[config.mk]
export PLATFORM = ihp-sg13g2
export DESIGN_NAME = versatile_mem_ctrl_burst_seq
export DESIGN_NICKNAME = d
export VERILOG_FILES = /design/src/rtl/versatile_mem_ctrl_burst_seq.sv
export SDC_FILE = /design/constraint.sdc
export NUM_CORES = 1
export LEC_CHECK = 0
export BUFFER_PORTS_ARGS = -buffer_cell sg13g2_buf_1
export CAP_MARGIN = 20
export CORE_ASPECT_RATIO = 1.5
export CORE_MARGIN = 20
export CORE_UTILIZATION = 30
export DETAILED_ROUTE_END_ITERATION = 10
export MAX_ROUTING_LAYER = Metal4
export SETUP_SLACK_MARGIN = 0.15
export SYNTH_ARGS = -nofsm -noshare
export SYNTH_HDL_FRONTEND = slang
export SYNTH_SLANG_ARGS = --single-unit
[constraint.sdc]
create_clock -name sdram_clk_0 -period 2.95 [get_ports sdram_clk_0]
set_input_delay 0.59 -clock sdram_clk_0 [delete_from_list [all_inputs] [get_ports sdram_clk_0]]
set_output_delay 0.59 -clock sdram_clk_0 [all_outputs]
set_load 0.05 [all_outputs]
[src/rtl/versatile_mem_ctrl_burst_seq.sv]
// rtl/versatile_mem_ctrl_burst_seq.sv - DDR2 burst data sequencer between Tx/Rx FIFOs and the I/O stage
module versatile_mem_ctrl_burst_seq #(
    parameter int RX_DLY    = 2,
    parameter int WIN_DEPTH = 16
) (
    input  logic        sdram_clk_0,
    input  logic        wb_rst,
    input  logic        cmd_wr_i,
    input  logic        cmd_rd_i,
    input  logic        bl8_i,
    input  logic [2:0]  rl_i,
    input  logic [35:0] tx_fifo_dat_i,
    input  logic        tx_fifo_empty_i,
    output logic        tx_fifo_rd_o,
    output logic [35:0] tx_dat_o,
    output logic        dq_en_o,
    output logic        dqm_en_o,
    input  logic [35:0] rx_dat_i,
    output logic [31:0] rx_fifo_dat_o,
    output logic        rx_fifo_wr_o,
    output logic        busy_o,
    output logic        underrun_o,
    output logic        cmd_err_o
);

    // Bit k of each window register describes the cycle k clocks from now:
    // en = DQ drive cycle, pop = Tx FIFO pop cycle, smp = rx capture cycle.
    logic [WIN_DEPTH-1:0] en_q, en_d;
    logic [WIN_DEPTH-1:0] pop_q, pop_d;
    logic [WIN_DEPTH-1:0] smp_q, smp_d;
    logic [35:0]          tx_dat_q, tx_dat_d;
    logic                 dqm_q, dqm_d;
    logic                 rx_wr_q, rx_wr_d;
    logic [31:0]          rx_dat_q, rx_dat_d;
    logic                 busy_q, busy_d;
    logic                 underrun_q, underrun_d;
    logic                 err_q, err_d;
    // Remaining cycles during which a same-type command is too early.
    logic [1:0]           wr_hold_q, wr_hold_d;
    logic [1:0]           rd_hold_q, rd_hold_d;

    logic [2:0]           rl_eff;
    logic [2:0]           wr_off;
    logic [4:0]           rd_off;
    logic [WIN_DEPTH-1:0] en_mask;
    logic [WIN_DEPTH-1:0] burst_mask;
    logic                 wr_ok;
    logic                 rd_ok;
    logic                 err_now;
    logic                 unused_rx_bits;

    assign unused_rx_bits = ^rx_dat_i[3:0];

    // Window scheduling, command legality, and the registered data paths.
    always_comb begin
        rl_eff     = (rl_i < 3'd3) ? 3'd3 : rl_i;
        // Next-state bit 0 is the cycle after the command; preamble sits at T+WL-1 = T+RL-2.
        wr_off     = rl_eff - 3'd3;
        // Capture cycle is one before the push at T+RL+RX_DLY.
        rd_off     = 5'(rl_eff) + 5'(RX_DLY) - 5'd2;
        en_mask    = bl8_i ? {{(WIN_DEPTH-5){1'b0}}, 5'b11111} : {{(WIN_DEPTH-5){1'b0}}, 5'b00111};
        burst_mask = bl8_i ? {{(WIN_DEPTH-4){1'b0}}, 4'b1111}  : {{(WIN_DEPTH-4){1'b0}}, 4'b0011};

        wr_ok   = cmd_wr_i & ~cmd_rd_i & (wr_hold_q == 2'd0);
        rd_ok   = cmd_rd_i & ~cmd_wr_i & (rd_hold_q == 2'd0);
        err_now = (cmd_wr_i & cmd_rd_i)
                | (cmd_wr_i & ~cmd_rd_i & (wr_hold_q != 2'd0))
                | (cmd_rd_i & ~cmd_wr_i & (rd_hold_q != 2'd0));

        en_d  = {1'b0, en_q[WIN_DEPTH-1:1]};
        pop_d = {1'b0, pop_q[WIN_DEPTH-1:1]};
        smp_d = {1'b0, smp_q[WIN_DEPTH-1:1]};
        if (wr_ok) begin
            en_d  = en_d  | (en_mask << wr_off);
            pop_d = pop_d | (burst_mask << wr_off);
        end
        if (rd_ok) begin
            smp_d = smp_d | (burst_mask << rd_off);
        end

        wr_hold_d = wr_ok ? (bl8_i ? 2'd3 : 2'd1) : ((wr_hold_q != 2'd0) ? wr_hold_q - 2'd1 : 2'd0);
        rd_hold_d = rd_ok ? (bl8_i ? 2'd3 : 2'd1) : ((rd_hold_q != 2'd0) ? rd_hold_q - 2'd1 : 2'd0);
        err_d     = err_q | err_now;

        // A pop cycle loads the next data word; an enable cycle not fed by a pop is a preamble.
        tx_dat_d   = tx_dat_q;
        dqm_d      = 1'b0;
        underrun_d = underrun_q;
        if (pop_q[0]) begin
            dqm_d    = tx_fifo_empty_i;
            tx_dat_d = tx_fifo_empty_i ? 36'h0 : tx_fifo_dat_i;
            if (tx_fifo_empty_i) begin
                underrun_d = 1'b1;
            end
        end else if (en_d[0]) begin
            tx_dat_d = 36'h0;
            dqm_d    = 1'b1;
        end

        rx_wr_d  = smp_q[0];
        rx_dat_d = smp_q[0] ? rx_dat_i[35:4] : rx_dat_q;
        busy_d   = (|en_d) | (|pop_d) | (|smp_d) | rx_wr_d;
    end

    // State register; reset drops all in-flight bursts and clears the sticky flags.
    always_ff @(posedge sdram_clk_0) begin
        if (wb_rst) begin
            en_q       <= '0;
            pop_q      <= '0;
            smp_q      <= '0;
            tx_dat_q   <= 36'h0;
            dqm_q      <= 1'b0;
            rx_wr_q    <= 1'b0;
            rx_dat_q   <= 32'h0;
            busy_q     <= 1'b0;
            underrun_q <= 1'b0;
            err_q      <= 1'b0;
            wr_hold_q  <= 2'd0;
            rd_hold_q  <= 2'd0;
        end else begin
            en_q       <= en_d;
            pop_q      <= pop_d;
            smp_q      <= smp_d;
            tx_dat_q   <= tx_dat_d;
            dqm_q      <= dqm_d;
            rx_wr_q    <= rx_wr_d;
            rx_dat_q   <= rx_dat_d;
            busy_q     <= busy_d;
            underrun_q <= underrun_d;
            err_q      <= err_d;
            wr_hold_q  <= wr_hold_d;
            rd_hold_q  <= rd_hold_d;
        end
    end

    assign tx_fifo_rd_o  = pop_q[0] & ~tx_fifo_empty_i;
    assign tx_dat_o      = tx_dat_q;
    assign dq_en_o       = en_q[0];
    assign dqm_en_o      = dqm_q;
    assign rx_fifo_dat_o = rx_dat_q;
    assign rx_fifo_wr_o  = rx_wr_q;
    assign busy_o        = busy_q;
    assign underrun_o    = underrun_q;
    assign cmd_err_o     = err_q;

endmodule

==> results.toml <==
[power_and_ir_drop]
p_sw_w = 0.0005197
p_sw_share_pct = 15.83
p_int_w = 0.002763
irDropWorstVdd_uv = 6710
clockPowerShare_pct = 37.5
power_frac_comb_pct = 4.6
powerDensity_nw_per_um2 = 318.9
leakage_nw = 929.4
p_seq_share_pct = 58.0

[final_layout]
drive_above_1_share_pct = 2.937
fin_area_sq_um = 10300
syn_to_final_growth_pct = 35.09
mostFrequentLayoutCells = "186 x buf_1, 101 x dfrbpq_1, 101 x tiehi"
finalNetCount = 753
layout_commonest_cell = "buf_1"
antenna_cells = 0
nFillCells = 1514

[die]
die_area_sq_um = 40020
rows = 50
start_util_pct = 31.12
pin_count = 156
fp.dieH_um = 235.2
die_x_um = 170.1
fp.coreArea_sq_um = 24490
taps = 0

[routing]
route.metal3.wl_mm = 6.629
drt-metal2-wl_mm = 9.383
top_layer_used = "Metal4"
viasPerCell = 4.877
ant_nets = 0
first_pass_iters = 4
num_vias = 3321
routed-wl-metal4_um = 221
drc_errors = 0
postRouteWirelength_mm = 16.23
drt-initial-drc-count = 127
routedWlPerCell_um = 23.84

[clock_network]
cts_tree = "built"
clk_pin_slew_ps = 30
clockBufferDepth = 2
cts_num_sinks = 101
ctsHoldBuffers = 0
cts_made_buffers = 17
insertion_delay_ps = 290
root_buffer = "buf_8"
cts_setup_buffers = 0
cts_resized = 0
cts-htree-levels = 4

[sta]
finalMaxSlewViolations = 0
final.setup.worst_slack_ps = 1316
rsz0062_at_grt = "false"
setup_viol = 0
hold_violations = 0
fmax_mhz = 612.0
fin_crit_sh_pct = 55.39
fin_crit_ps = 1634
finalClockSkew_ps = 4.481
slew_headroom_pct = 84.49
setup_tns_ps = 0
worst_slew_pin_slew_ps = 389.0
drv_fanout = 1

[placement]
port_buffers = 151
dp_slack_ps = 991.9
placed_cell_area_sq_um = 9488
place_congestion = 0.6597
hpwlAfterDp_mm = 13.55

[worst_setup_path]
reg2reg_slack_ps = 1490
cp-start-kind = "primary input"
required_ps = 2360
path_cells = "buf_1 -> nor2b_1 -> buf_1"
r2r-end = "rx_fifo_dat_o[6]"
r2r_start = "smp_q[0]"
crit_slowest_cell = "buf_1"
critPathLaunch = "tx_fifo_empty_i"
crit_top_cell = "buf_1"
critPathMaxStageDelay_ps = 250
arrival_ps = 1040
rr_worst_depth = 8
crit_end = "tx_fifo_rd_o"
cp_max_fo = 3
endpoint_kind = "output pin"
critical_path_class = "in -> out"

[synthesis]
ys_warn_count = 1
yosys_register_bits = 101
synth.distinct_cells = 25
syn_area_per_cell_sq_um = 19.59
synth_mux_area_share_pct = 0
netlist_instances = 389
syn_area_sq_um = 7622
synth_comb_area_leader = "simple AND/OR/NAND/NOR gates"
synthXorXnorAreaFrac_pct = 0
ys_seq_area_share_pct = 64.91
ys.flop_type = "dfrbpq_1"
yosys.area_share.simple_pct = 18.61
synth-compound-area-share_pct = 13.26

[run]
max-cap-violations = 0

[global_route]
grtUsageTotal_pct = 7.796
grt_max_degree = 17
grt_overflow = 0
grt_first_pass_wirelength_mm = 24.65
grt_pass1_vias = 3516
antenna_found_initial = 0

[worst_hold_path]
hold_class = "reg -> reg"

[run_status]
status = "finished with violations"
violations = "fanout limit"
-- per-layer routing --
metal / track usage, % / vias to the layer above
Metal1: - / 1848
Metal2: 15.37 / 1448
Metal3: 7.964 / 25
Metal4: 0 / 0
Metal5: - / -
-- stage by stage --
| step | power (W) | std cells | utilization [%] | hold slack [ps] |
|---|---|---|---|---|
| after global routing | 0.003390 | 681 | 42.04 | 283.1 |
| after global placement | 0.002067 | 653 | 38.73 | 257.0 |
| after floorplan | 0.002018 | 489 | - | 247.4 |
| final | 0.003284 | 681 | 42.04 | 271.2 |
| after detailed placement | 0.002070 | 653 | 38.73 | 263.9 |
| after CTS | 0.003322 | 681 | 42.04 | 273.8 |
-- state kept, by name, summed over array words and instances (netlist names) --
signal,count
rx_fifo_dat_o,32
underrun_o,1
pop_q,4
en_q,9
wr_hold_q,2
busy_o,1
smp_q,11
tx_dat_o,36
dqm_en_o,1
rd_hold_q,2
cmd_err_o,1
rx_fifo_wr_o,1
-- synthesized netlist by cell type (2+ instances only) --
library cell	count	area [sq um]
buf_1	18	130.6
nor2b_1	7	63.50
buf_8	3	70.76
or2_1	2	18.14
inv_1	5	27.22
nand2_1	36	261.3
nand2b_1	36	326.6
and3_1	2	25.40
a21oi_1	53	480.8
dfrbpq_1	101	4948
nor3_1	7	63.50
nor4_1	5	54.43
nor2_1	28	203.2
and2_1	36	326.6
o21ai_1	4	36.29
a21o_1	36	457.2
a22oi_1	2	21.70
-- cell families after synthesis --
kind of cell / count (synthesis)
buffers and inverters: 27
AO/OA/AOI/OAI: 96
flip-flops: 101
other: 1
AND/OR/NAND/NOR: 164
-- final cells by class --
| class | count | area (sq um) | share of cell area (%) |
|---|---|---|---|
| Clock inverter | 11 | 59.88 | 0.5815 |
| Sequential cell | 101 | 4948 | 48.05 |
| Tie cell | 101 | 733.0 | 7.119 |
| Inverter | 5 | 27.22 | 0.2643 |
| Timing Repair Buffer | 186 | 1350 | 13.11 |
| Multi-Input combinational cell | 260 | 2429 | 23.59 |
| Clock buffer | 17 | 749.3 | 7.278 |
-- critical path: cells and delay by family --
kind          cells  cell delay, ps
simple gates      1             140
buf+inv           2             310
-- power by group through the flow --
| stage | sequential (W) | clock, W | combinational, W |
|---|---|---|---|
| CTS | 0.00190 | 0.00127 | 0.000150 |
| global route | 0.00190 | 0.00132 | 0.000169 |
| global placement | 0.00192 | 0 | 0.000148 |
| detailed placement | 0.00192 | 0 | 0.000149 |
| finish | 0.00190 | 0.00123 | 0.000150 |
| floorplan | 0.00195 | 0 | 0.0000723 |
-- worst min-delay path by stage --
stage | endpoint | start | depth (start not counted) | slack [ps]
floorplan | rd_hold_q[0] | rd_hold_q[0] | 1 | 250
global placement | rd_hold_q[0] | rd_hold_q[0] | 1 | 260
detailed placement | rd_hold_q[0] | rd_hold_q[0] | 1 | 260
CTS | rd_hold_q[0] | rd_hold_q[0] | 1 | 270
global route | rd_hold_q[0] | rd_hold_q[0] | 1 | 280
finish | rd_hold_q[0] | rd_hold_q[0] | 1 | 270
No activity file was read; power rests on OpenSTA's default activity.
